**config.mk**
```make
export PLATFORM = ihp-sg13g2
export DESIGN_NAME = instr_fetch
export DESIGN_NICKNAME = d
export VERILOG_FILES = /design/src/rtl/fetch_pkg.sv /design/src/rtl/instr_mem.sv /design/src/rtl/instr_fetch.sv
export SDC_FILE = /design/constraint.sdc
export NUM_CORES = 1
export LEC_CHECK = 0
export BUFFER_PORTS_ARGS = -buffer_cell sg13g2_buf_1
export CORE_UTILIZATION = 55
export CTS_BUF_LIST = sg13g2_buf_8
export DETAILED_ROUTE_END_ITERATION = 8
export GPL_ROUTABILITY_DRIVEN = 0
export PLACE_DENSITY = 0.8
export SETUP_SLACK_MARGIN = 0.1
export SYNTH_ARGS = -nofsm -noshare
export SYNTH_HDL_FRONTEND = slang
export SYNTH_HIERARCHICAL = 1
export SYNTH_SLANG_ARGS = --single-unit
```
**constraint.sdc**
```tcl
create_clock -name clk -period 2.71 [get_ports clk]
set_input_delay 0.542 -clock clk [delete_from_list [all_inputs] [get_ports clk]]
set_output_delay 0.542 -clock clk [all_outputs]
set_load 0.01 [all_outputs]
```
**src/rtl/fetch_pkg.sv**
```systemverilog
// Shared fetch-stage types and constants.
// FETCH_HALT_DETECT_EN adds the HALTED state.
`ifndef WORD
`define WORD 64
`endif
`ifndef INSTR_LEN
`define INSTR_LEN 32
`endif

package fetch_pkg;

`ifdef FETCH_HALT_DETECT_EN
  typedef enum logic [1:0] {
    FILL,
    RUN,
    REDIRECT,
    HALTED
  } fetch_state_t;
`else
  typedef enum logic [1:0] {
    FILL,
    RUN,
    REDIRECT
  } fetch_state_t;
`endif

  localparam int unsigned PC_INCR  = 4;
  localparam int unsigned BR_SHIFT = 2;

endpackage

```
**src/rtl/instr_mem.sv**
```systemverilog
// Synchronous-read instruction ROM.
// Contents are preloaded by the environment.
module instr_mem #(
  parameter int IMEM_DEPTH = 64,
  parameter     IMEM_INIT  = "instructions.mem",
  localparam int AW = $clog2(IMEM_DEPTH)
) (
  input  logic                  clk,
  input  logic                  en,
  input  logic [AW-1:0]         addr,
  output logic [`INSTR_LEN-1:0] rdata
);

  logic [`INSTR_LEN-1:0] mem [IMEM_DEPTH];

  always_ff @(posedge clk) begin
    if (en) rdata <= mem[addr];
  end

endmodule

```
**src/rtl/instr_fetch.sv**
```systemverilog
// LEGv8 instruction fetch stage: PC, ROM read, branch redirect.
// FETCH_HALT_DETECT_EN stops fetch on an all-zero word.
module instr_fetch
  import fetch_pkg::*;
#(
  parameter int               IMEM_DEPTH = 64,
  parameter logic [`WORD-1:0] RESET_PC   = 64'h0,
  parameter                   IMEM_INIT  = "instructions.mem"
) (
  input  logic                  clk,
  input  logic                  reset,
  input  logic                  stall,
  input  logic                  branch,
  input  logic                  uncondbranch,
  input  logic                  zero,
  input  logic [`WORD-1:0]      sign_extended_output,
  output logic [`INSTR_LEN-1:0] instruction,
  output logic [`WORD-1:0]      pc_out,
  output logic                  instr_valid
);

  localparam int AW = $clog2(IMEM_DEPTH);

  fetch_state_t          state_q, state_d;
  logic [`WORD-1:0]      fetch_pc_q, fetch_pc_d;
  logic [`WORD-1:0]      pc_q, pc_d;
  logic [`INSTR_LEN-1:0] instr_q, instr_d;
  logic                  valid_q, valid_d;
  logic [`WORD-1:0]      target, rom_pc;
  logic [`INSTR_LEN-1:0] rom_word;
  logic                  take, redirect, do_load;

  assign take = valid_q &
    (uncondbranch | (branch & zero));
  assign target = pc_q +
    (sign_extended_output << BR_SHIFT);

  assign redirect = (state_q == RUN) & take;
  assign do_load  = (state_q == FILL) |
                    (state_q == REDIRECT) |
                    ((state_q == RUN) & ~take);

  // ROM is addressed with the next fetch_pc, so rom_word
  // always holds ROM[fetch_pc_q] when a load happens.
  assign rom_pc = reset ? RESET_PC : fetch_pc_d;

  instr_mem #(
    .IMEM_DEPTH (IMEM_DEPTH),
    .IMEM_INIT  (IMEM_INIT)
  ) u_mem (
    .clk   (clk),
    .en    (reset | ~stall),
    .addr  (rom_pc[AW+1:2]),
    .rdata (rom_word)
  );

  always_comb begin
    state_d    = state_q;
    fetch_pc_d = fetch_pc_q;
    pc_d       = pc_q;
    instr_d    = instr_q;
    valid_d    = valid_q;
    priority case (1'b1)
      stall: ;
      redirect: begin
        fetch_pc_d = target;
        valid_d    = 1'b0;
        state_d    = REDIRECT;
      end
      do_load: begin
        instr_d    = rom_word;
        pc_d       = fetch_pc_q;
        valid_d    = 1'b1;
        fetch_pc_d = fetch_pc_q + `WORD'(PC_INCR);
        state_d    = RUN;
`ifdef FETCH_HALT_DETECT_EN
        if (rom_word == '0) begin
          valid_d    = 1'b0;
          fetch_pc_d = fetch_pc_q;
          state_d    = HALTED;
        end
`endif
      end
      default: ;
    endcase
  end

  always_ff @(posedge clk) begin
    if (reset) begin
      state_q    <= FILL;
      fetch_pc_q <= RESET_PC;
      pc_q       <= '0;
      instr_q    <= '0;
      valid_q    <= 1'b0;
    end else begin
      state_q    <= state_d;
      fetch_pc_q <= fetch_pc_d;
      pc_q       <= pc_d;
      instr_q    <= instr_d;
      valid_q    <= valid_d;
    end
  end

  assign instruction = instr_q;
  assign pc_out      = pc_q;
  assign instr_valid = valid_q;

endmodule

```
## Yosys cells after proc, flatten, opt, wreduce, memory -nomap -nowiden

Cells that the tools add are included.

| storage, ports and cells | value |
|---|---|
| register bits after elaboration | 195 |
| input bits | 70 |
| word-level logic and storage cells | 34 |

| cells by class | value |
|---|---|
| $add $sub $neg | 2 |
| reductions and logical operators | 4 |
| multiplexer cells | 8 |
| bitwise gates (word level) | 11 |
| equal/unequal tests | 2 |

Operators with widths:

| operator | number |
|---|---|
| $mux 64 | 2 |
| $add 64x3->64 const B | 1 |
| $add 64x64->64 | 1 |
| $mux 8 | 2 |
| $and 1x1->1 | 4 |
| $mux 2 | 2 |
| $or 1x1->1 | 4 |
| $not 1->1 | 3 |
| $reduce_and 3->1 | 1 |
| $eq 2x1->1 const B | 1 |
| $eq 2x2->1 const B | 1 |
| $logic_not 2->1 | 1 |
| $mux 1 | 2 |
| $reduce_and 2->1 | 1 |
| $reduce_bool 2->1 | 1 |

## Longest topological paths before layout

Gate-level depths: netlist of run 1.

| logic depth | value |
|---|---|
| depth after elaboration | 10 |
| depth in mapped cells | 19 |
| gate-level depth less buffers | 16 |

## Cells and area by module

Netlist of run 1, hierarchy kept.

By module, submodules not included:

| module | area an instance (sq um) | cells each | times used | sequential area each (sq um) |
|---|---|---|---|---|
| instr_fetch | 21113.4 | 1595 | 1 | 7936.2 |
| instr_mem | 239.5 | 33 | 1 | 0.0 |

## Worst setup path before layout of run 1

OpenSTA, ideal clock, no wires.

| timing path | value |
|---|---|
| path kind | in2reg |
| start | in sign_extended_output[1] |
| end | reg fetch_pc_q[63] |
| arrival | 2.636 ns |
| path buffers | 2 |
| cell stages on the path | 18 |
| slack | -0.044 ns |
| library setup time | 0.117 ns |
| path through | nor2_2 o21ai_1 a221oi_1 o21ai_1 buf_4 a22oi_1 nand4_1 buf_4 a21o_2 a22oi_1 a21oi_2 nor4_2 nor2_2 a22oi_1 o21ai_1 xnor2_1 o21ai_1 and2_1 |

| between the ends | value |
|---|---|
| cells in the longest elaborated chain, start to end | 2 |

Ends and longest elaborated chain:

| item | line | RTL |
|---|---|---|
| start, declared | instr_fetch.sv:16 | `` input logic [`WORD-1:0] sign_extended_output, `` |
| $add 64x64->64 | instr_fetch.sv:35 | `assign target = pc_q +` |
| $mux 64 | instr_fetch.sv:63 | `priority case (1'b1)` |
| end signal, assigned | instr_fetch.sv:97 | `fetch_pc_q <= fetch_pc_d;` |
| end, declared | instr_fetch.sv:25 | `` logic [`WORD-1:0] fetch_pc_q, fetch_pc_d; `` |

No other way between the ends.
A chain may end at the register's enable or synchronous reset.

## Final worst setup path of run 1

| timing path | value |
|---|---|
| start | in sign_extended_output[0] |
| end | reg fetch_pc_q[5] |

| between the ends | value |
|---|---|
| cells in the longest elaborated chain, start to end | 4 |

Ends and longest elaborated chain:

| item | line | RTL |
|---|---|---|
| $add 64x64->64 | instr_fetch.sv:35 |  |
| $mux 64 | instr_fetch.sv:63 |  |
| $mux 8 | instr_fetch.sv:63 |  |
| $mux 8 | - |  |
| via rom_pc[5] | instr_fetch.sv:29 | `` logic [`WORD-1:0] target, rom_pc; `` |

The timed path passes the listed nets, and every way through them passes these cells.

==> results of run 1 <==
-- power breakdown --
part           total, mW  internal (mW)  switching [mW]
Combinational      0.611          0.226           0.385
Sequential          3.38           3.33          0.0493
Clock               2.07           1.32           0.745
-- path summary, 6_finish.rpt --
check	end	cells past startpoint	slack [ns]	start
setup / recovery	fetch_pc_q[5]$_DFF_P_	40	-0.45	sign_extended_output[0]
hold / removal	instruction[0]$_SDFFE_PP0P_	2	0.29	instruction[0]$_SDFFE_PP0P_
hold reg to reg	instruction[0]$_SDFFE_PP0P_	2	0.29	instruction[0]$_SDFFE_PP0P_
setup reg to reg	fetch_pc_q[5]$_DFF_P_	39	-0.40	pc_out[3]$_SDFFE_PP0P_
-- area by class of cell --
| cell class | instances | area (um2) | share of cell area [%] |
|---|---|---|---|
| tie | 194 | 1408 | 5.226 |
| inverter | 61 | 335.7 | 1.246 |
| sequential | 162 | 7940 | 29.47 |
| timing repair buffer | 533 | 4137 | 15.36 |
| multi-input combinational | 1236 | 11950 | 44.37 |
| clock buffer | 49 | 1156 | 4.290 |
| clock inverter | 2 | 10.89 | 0.04041 |
-- critical path: cells and delay by family --
kind / cells / cell delay [ns]
AND/OR/NAND/NOR: 3 / 0.19
buffers and inverters: 32 / 2.20
XOR/XNOR: 1 / 0.08
AO/OA/AOI/OAI: 4 / 0.35
-- layout by cell type (no fill, tap or decap), types with 38 or more instances in the layout --
master and count:
nand2_1 267, a21oi_1 161, xnor2_1 87, inv_1 61
nor2_1 130, tiehi 162, dfrbpq_1 160, and2_1 40
o21ai_1 168, buf_1 487, a22oi_1 68, nand3_1 38
buf_8 56
-- sequential cells by signal, summed over array words and instances, names as in the netlist --
signal,count
fetch_pc_q,64
pc_out,64
state_q,2
instruction,32
-- metrics by stage --
step | utilization (%) | power, mW | instance area (um2)
3_5_place_dp | 65.11 | 3.971 | 24640
6_report | 71.18 | 6.064 | 26940
2_1_floorplan | - | 3.768 | 22770
5_1_grt | 71.18 | 6.269 | 26940
4_1_cts | 69.81 | 6.050 | 26420
3_3_place_gp | 65.09 | 3.954 | 24630
-- what timing repair did --
action,in CTS,in global routing
resized for setup,27,58
pin swaps,42,63
endpoints found under the setup margin,10,39
setup buffers,58,35
-- layer usage --
layer	part of all wire [%]	vias up	global-route usage [%]
Metal5	0.012	-	0
Metal3	40	524	16.73
Metal4	5.8	2	0.5093
Metal2	54	5788	31.77
Metal1	-	6637	-
==> reports/results.tsv, run 1 <==
metric	value	unit
period_needed	3.163	ns
drt-metal2-wl	26.89	mm
holdWs	0.2944	ns
antenna_found_initial	0	
power.density	225.1	nW/um2
slew_viol_final	0	
slew_headroom	77.63	%
grt_pass1_vias	12320	
cap_violations	0	
die_h	232.0	um
fillers	1911	
crit_path_frequent_cell	buf_1	
avgSynthCellArea	13.12	um2
critPathArrivalTime	3.35	ns
grt_usage	11.82	%
setup_viol	18	
hold_buffers	0	
worstHoldPathType	flop to flop	
hold_viol	0	
clock_latency	0.31	ns
dp_hpwl	36.99	mm
drt.antenna.violating_nets	0	
io_buffers	164	
die_area	53830	um2
worst_pin_slew	0.5610	ns
clockBufferDepth	3	
finClkSkew	0.008299	ns
place_ws	-0.4857	ns
ios	167	
drv_fanout	1	
die_w	232.0	um
area_growth	26.19	%
drive_gt1_share	6.705	%
antenna-diode-count	0	
critical_path_class	input port to flop	
crit_required	2.89	ns
synth_cells	1627	
fin_tns_setup	-3.259	ns
cts_buffers	49	
syn_area	21350	um2
fmax	316.2	MHz
totalWireLength	49.57	mm
core	37850	um2
layout_setup_ws	-0.4527	ns
critical-path-slowest-cell	o21ai_1	
cts_htree_levels	5	
ir_worst_vdd	6250	uV
dp.cells	2093	
cts_tree	built	
clkTransAtPathRegs	0.03	ns
critPathCaptureType	flop	
yosys_warnings	5	
violations	max-fanout violations, negative setup slack	
grt-ovfl-total	0	
status	finished with violations	
cts_root_buffer	buf_8	
cp_slowest_stage_delay	0.16	ns
detail_route.wl_per_cell	22.16	um
start_util	56.41	%
fin_nets	2307	
routed-wl-metal4	2.873	mm
rows	51	
routed_via_density	5.789	
drt_pass1_iterations	4	
drc	0	
post-route-period-util	116.7	%
num_vias	12950	
p_leak	805.8	nW
startpoint_type	input port	
wl_metal3	19.79	mm
grt_pass1_wl	77.73	mm
drtIter0Drc	883	
cts_sinks	162	
stdcell_count	2237	
crit_path_max_fanout	3	
taps	0	
rsz0062_at_grt	yes	
grt_max_degree	17	
No activity file was read; power rests on OpenSTA's default activity.
==> run 2: changes to the inputs <==
- SYNTH_HIERARCHICAL: 1 -> default
==> reports/results.tsv, run 2 <==
metric	value	unit	change
cts_root_buffer	buf_8		
cts_tree	built		
fmax	388.2	MHz	+23%
final_common_cell	buf_1		
power	5.298	mW	-13%
synth_area_leader_cell	dfrbpq_1		
critPathArrivalTime	2.76	ns	-0.59 ns
final_area	23630	um2	-12%
cts_sinks	130		-20%
antenna-diode-count	0		unchanged
final_cell_mix	buf_1, nand2_1, a21oi_1		
io_buffers	132		-20%
post-route-period-util	95.06	%	-22 points
dp_hpwl	35.80	mm	-3.2%
yosys-top-cells-area	dfrbpq_1, nand2_1, a21oi_1, o21ai_1, buf_1		
grt-ovfl-total	0		unchanged
fin_nets	2071		-10%
drtIter0Drc	717		-19%
crit_path_max_fanout	5		+2
synth_cell_type_count	34		
critical_path_class	input port to flop		
grt_pass1_wl	70.41	mm	-9.4%
cts_htree_levels	5		unchanged
grt_max_degree	17		unchanged
cap_violations	0		unchanged
stdcell_count	2001		-11%
layout_setup_ws	0.1339	ns	+0.5865 ns
routed_via_density	5.866		+1.3%
wl_metal3	18.62	mm	-5.9%
dr.max_layer_used	Metal5		
synthTopCellsByCount	nand2_1, a21oi_1, o21ai_1		
synth_top_area_share	32.71	%	
hold_buffers	0		unchanged
cp_num_buf_inv	8		-75%
place_ws	-0.2514	ns	+0.2343 ns
grt_usage	11.66	%	-0.16 points
slew_viol_final	0		unchanged
routed-wl-metal4	2.392	mm	-17%
hold_viol	0		unchanged
drt-metal2-wl	23.68	mm	-12%
critPathCaptureType	flop		
die_w	223.2	um	-3.8%
crit_required	2.89	ns	about the same
ios	167		unchanged
slew_headroom	88.72	%	+11 points
clkTransAtPathRegs	0.02	ns	about the same
drive_gt1_share	4.498	%	-2.2 points
avgSynthCellArea	12.47	um2	-5.0%
fin_tns_setup	0	ns	+3.259 ns
cts_buffers	49		unchanged
grt_pass1_vias	11440		-7.1%
dp.cells	1923		-8.1%
synth_cells	1562		-4.0%
synth-seq-cells	130		
drt_pass1_iterations	5		+1
worstHoldPathType	flop to flop		
yosysMostFrequentCell	nand2_1		
cp_slowest_stage_delay	0.17	ns	about the same
start_util	56.02	%	-0.39 points
syn_area	19470	um2	-8.8%
num_vias	11740		-9.4%
violations	max-fanout violations		
yosys_warnings	2		-3
rows	49		-3.9%
crit_chain	buf_16, buf_1, and2_1, a221oi_1, o21ai_1, buf_1, buf_1, buf_2, a21oi_2, o21ai_1, nand2_1, a221oi_1, buf_2, o21ai_1, buf_2, nand2_1, o21ai_1, buf_2, a21oi_1, or4_1, nand3_1, a21o_1		
synth_ff_type	dfrbpq_1		
drt.antenna.violating_nets	0		unchanged
ir_worst_vdd	3752	uV	-40%
detail_route.wl_per_cell	22.37	um	+0.95%
startpoint_type	input port		
drv_fanout	1		unchanged
die_area	49800	um2	-7.5%
critical-path-slowest-cell	o21ai_1		
fillers	1847		-3.3%
clockBufferDepth	3		unchanged
yosysSeqAreaShare	32.71	%	
rsz0062_at_grt	yes		
antenna_found_initial	0		unchanged
p_leak	795.7	nW	-1.3%
holdWs	0.2988	ns	+0.004406 ns
dpl_cell_area	22110	um2	-10%
post-route-util	67.98	%	-3.2 points
drc	0		unchanged
core	34760	um2	-8.2%
finClkSkew	0.006240	ns	-0.002059 ns
taps	0		unchanged
status	finished with violations		
critical-path-top-delay-family	compound AO/OA/AOI/OAI gates		
area_growth	21.36	%	
die_h	223.2	um	-3.8%
worst_pin_slew	0.2828	ns	-0.2782 ns
setup_viol	0		-18
totalWireLength	44.76	mm	-9.7%
period_needed	2.576	ns	-0.5865 ns
power.density	224.2	nW/um2	-0.39%
clock_latency	0.30	ns	about the same
## run 2: cell types whose count changed in the layout (fill, tap and decap cells not counted), moves of 13 or more
| cell | previous run | this run |
|---|---|---|
| nor3_1 | 27 | 50 |
| a221oi_1 | 22 | 42 |
| xnor2_1 | 87 | 62 |
| tiehi | 162 | 130 |
| and2_1 | 40 | 53 |
| buf_2 | 35 | 17 |
| dfrbpq_1 | 160 | 130 |
| buf_1 | 487 | 366 |
| a22oi_1 | 68 | 28 |
| nand2_1 | 267 | 233 |
| a21oi_2 | 23 | 8 |
| xor2_1 | 35 | 53 |
## run 2: tightest hold or removal path, delay by kind of cell, from the launching register on
family	cells	cell delay [ns]
AOI/OAI and AO/OA	1	0.05
and+or+nand+nor	1	0.04
DFF	1	0.17
## run 2: timing repair
item | 4_1_cts | 5_1_grt
pin swaps | 0 | 33
setup endpoints to repair | 3 | 22
gates resized for setup | 1 | 25
cloned | 0 | 0
setup buffers | 0 | 27
## run 2: per-layer routing
metal / vias to the layer above / track usage, %
Metal5: - / 0
Metal4: 7 / 0.2742
Metal3: 387 / 17.66
Metal2: 5248 / 30.00
Metal1: 6095 / -
## run 2: final cells by class
class / instances / area, um2 / area share [%]
clock buffer: 49 / 1156 / 4.891
clock inverter: 2 / 10.89 / 0.04607
inverter: 67 / 364.7 / 1.543
multi-input combinational: 1203 / 11620 / 49.19
sequential: 130 / 6369 / 26.95
tie: 162 / 1176 / 4.975
timing repair buffer: 388 / 2932 / 12.41
## run 2: cells by family after synthesis
kind of cell	Yosys count	share of synthesized area (%)
buffers and inverters	227	8.005
XOR/XNOR	115	8.573
multiplexers	3	0.2796
flip-flops	130	32.71
other	2	0.07455
AND/OR/NAND/NOR	634	27.29
AO/OA/AOI/OAI	451	23.07
## run 2: final timing paths
check	start	endpoint	slack, ns	cells after the start
setup reg to reg	pc_out[3]$_SDFFE_PP0P_	fetch_pc_q[7]$_SDFFE_PP0P_	0.26	28
setup / recovery	sign_extended_output[1]	fetch_pc_q[60]$_SDFFE_PP0P_	0.13	22
hold reg to reg	fetch_pc_q[0]$_SDFFE_PP0P_	fetch_pc_q[0]$_SDFFE_PP0P_	0.30	2
hold / removal	fetch_pc_q[0]$_SDFFE_PP0P_	fetch_pc_q[0]$_SDFFE_PP0P_	0.30	2
## run 2: power by group
part / total, mW / switching (mW) / internal (mW)
logic: 0.586 / 0.373 / 0.213
registers: 2.74 / 0.0501 / 2.69
clock network: 1.97 / 0.651 / 1.32
==> run 3: changes to the inputs <==
- CORE_MARGIN: default -> 17
- SLEW_MARGIN: default -> 25
==> reports/results.tsv, run 3 (same netlist as run 2, synthesis figures left out) <==
metric	value	unit	change
critical-path-top-delay-family	compound AO/OA/AOI/OAI gates		
grt_pass1_wl	69.48	mm	-1.3%
cts_buffers	49		unchanged
post-route-period-util	94.87	%	-0.19 points
dr.max_layer_used	Metal5		
antenna_found_initial	0		unchanged
cts_tree	built		
timing.rr.end	fetch_pc_q[61]$_SDFFE_PP0P_		
swShare	20.13	%	-0.14 points
taps	0		unchanged
antenna-diode-count	0		unchanged
period_needed	2.571	ns	-0.005084 ns
cts_root_buffer	buf_8		
clockBufferDepth	3		unchanged
final_cell_mix	buf_1, nand2_1, a21oi_1		
place_ws	-0.2470	ns	+0.004422 ns
holdWs	0.2977	ns	-0.001118 ns
core	34760	um2	unchanged
routed_via_density	5.864		about the same
fillers	1851		+0.22%
rsz0062_at_grt	yes		
clkTransAtPathRegs	0.03	ns	about the same
multi_input_area	11570	um2	-0.45%
crit_required	2.87	ns	-0.02 ns
p_leak	808.4	nW	+1.6%
drt_pass1_iterations	5		unchanged
wl_metal3	17.95	mm	-3.6%
netSwitchingPower	1.064	mW	-0.96%
final_area	23370	um2	-1.1%
fmax	388.9	MHz	+0.20%
p_comb_share	10.9	%	-0.2 points
routed-wl-metal4	2.037	mm	-15%
dpl_cell_area	22040	um2	-0.32%
crit_path_max_fanout	4		-1
totalWireLength	43.87	mm	-2.0%
final_common_cell	buf_1		
power.density	226.1	nW/um2	+0.85%
critical-path-slowest-cell	a21o_2		
hold_viol	0		unchanged
r2r_cells	18		-36%
grt-ovfl-total	0		unchanged
slew_viol_final	0		unchanged
crit_chain	buf_16, or2_1, a221oi_1, buf_2, o21ai_1, a21o_1, a21o_2, a21oi_2, a221oi_1, buf_8, a221oi_1, a221oi_1, buf_2, nand3_1, nand4_1, nand2_1, buf_1, nand2b_1, a221oi_1		
r2r_setup_slack	0.26	ns	about the same
cts_sinks	130		unchanged
holdPathEnd	fetch_pc_q[7]$_SDFFE_PP0P_		
fin_nets	2045		-1.3%
power.internal	4.219	mW	-0.10%
cp_num_buf_inv	5		-3
layout_setup_ws	0.1390	ns	+0.005084 ns
ios	167		unchanged
drt-metal2-wl	23.83	mm	+0.62%
detail_route.wl_per_cell	22.21	um	-0.70%
startpoint_type	input port		
setup_viol	0		unchanged
drive_gt1_share	3.797	%	-0.70 points
critical_path_class	input port to flop		
violations	max-fanout violations		
grt_usage	11.59	%	-0.077 points
crit_path_start	sign_extended_output[1]		
worstHoldPathType	flop to flop		
status	finished with violations		
critPathCaptureType	flop		
start_util	56.02	%	unchanged
hold_depth	2		unchanged
grt_max_degree	17		unchanged
r2r_start	pc_out[3]$_SDFFE_PP0P_		
die_w	222.2	um	-0.45%
num_vias	11580		-1.3%
clock_latency	0.30	ns	about the same
slew_headroom	87.39	%	-1.3 points
die_area	49360	um2	-0.89%
hold_start	fetch_pc_q[7]$_SDFFE_PP0P_		
dp_hpwl	35.47	mm	-0.93%
drv_fanout	1		unchanged
worst_pin_slew	0.3162	ns	+0.03335 ns
p_seq_share	51.8	%	about the same
hold_buffers	0		unchanged
io_buffers	132		unchanged
drtIter0Drc	639		-11%
drt.antenna.violating_nets	0		unchanged
crit_path_frequent_cell	a221oi_1		
fin_tns_setup	0	ns	unchanged
cp_slowest_stage_delay	0.18	ns	about the same
cts_htree_levels	5		unchanged
cap_violations	0		unchanged
finClkSkew	0.005496	ns	-0.0007431 ns
seq_area	6369	um2	unchanged
grt_pass1_vias	11200		-2.1%
power	5.284	mW	-0.28%
clkPwrFrac	37.2	%	about the same
die_h	222.2	um	-0.45%
rows	49		unchanged
drc	0		unchanged
area_growth	20.01	%	
critPathArrivalTime	2.73	ns	-0.03 ns
ir_worst_vdd	5433	uV	+45%
==> run 3: changes by cell type in the layout (fill, tap and decap cells not counted), moves of 6 or more <==
cell	delta
buf_1	-19
a21oi_1	+6
a21oi_2	-6
buf_2	-7
==> run 3: per-layer routing <==
metal	GRT usage (%)	vias up
Metal1	-	6050
Metal2	30.57	5156
Metal3	17.02	367
Metal4	0.2045	9
Metal5	0	-
==> run 3: worst register-to-register path: cells and delay by family (launching register included) <==
| family | cells | stage delay, ns |
|---|---|---|
| buffers and inverters | 4 | 0.43 |
| and+or+nand+nor | 5 | 0.46 |
| AOI/OAI and AO/OA | 9 | 1.24 |
| DFF | 1 | 0.18 |
==> run 3: repair_timing <==
action / CTS / global route
resized for setup: 1 / 10
setup endpoints to repair: 4 / 22
pin swaps: 1 / 21
setup buffers: 1 / 10
==> run 3: final cells by class <==
type,count,area share (%)
Clock buffer,49,4.946
Clock inverter,2,0.04659
Inverter,67,1.561
Multi-Input combinational cell,1203,49.51
Sequential cell,130,27.25
Tie cell,162,5.031
Timing Repair Buffer,362,11.65
==> run 3: worst max-delay path by stage <==
| stage | to | slack (ns) | depth (start not counted) |
|---|---|---|---|
| floorplan | fetch_pc_q[21]$_SDFFE_PP0P_ | 0.15 | 14 |
| global placement | fetch_pc_q[61]$_SDFFE_PP0P_ | -0.20 | 18 |
| detailed placement | fetch_pc_q[61]$_SDFFE_PP0P_ | -0.25 | 18 |
| CTS | fetch_pc_q[56]$_SDFFE_PP0P_ | 0.12 | 17 |
| global route | fetch_pc_q[21]$_SDFFE_PP0P_ | -0.0001 | 18 |
| finish | fetch_pc_q[61]$_SDFFE_PP0P_ | 0.14 | 19 |
==> run 3: stage by stage <==
stage | utilization, % | cells
global placement | 63.40 | 1913
finish | 67.22 | 1975
floorplan | - | 1722
detailed placement | 63.40 | 1913
CTS | 66.79 | 1965
global route | 67.22 | 1975
==> run 3: power groups by stage <==
stage	registers, mW	logic [mW]	clock network (mW)
after floorplan	2.74	0.391	0
after global placement	2.76	0.544	0
after detailed placement	2.76	0.557	0
after CTS	2.74	0.562	1.98
after global routing	2.75	0.643	2.07
final	2.74	0.578	1.97
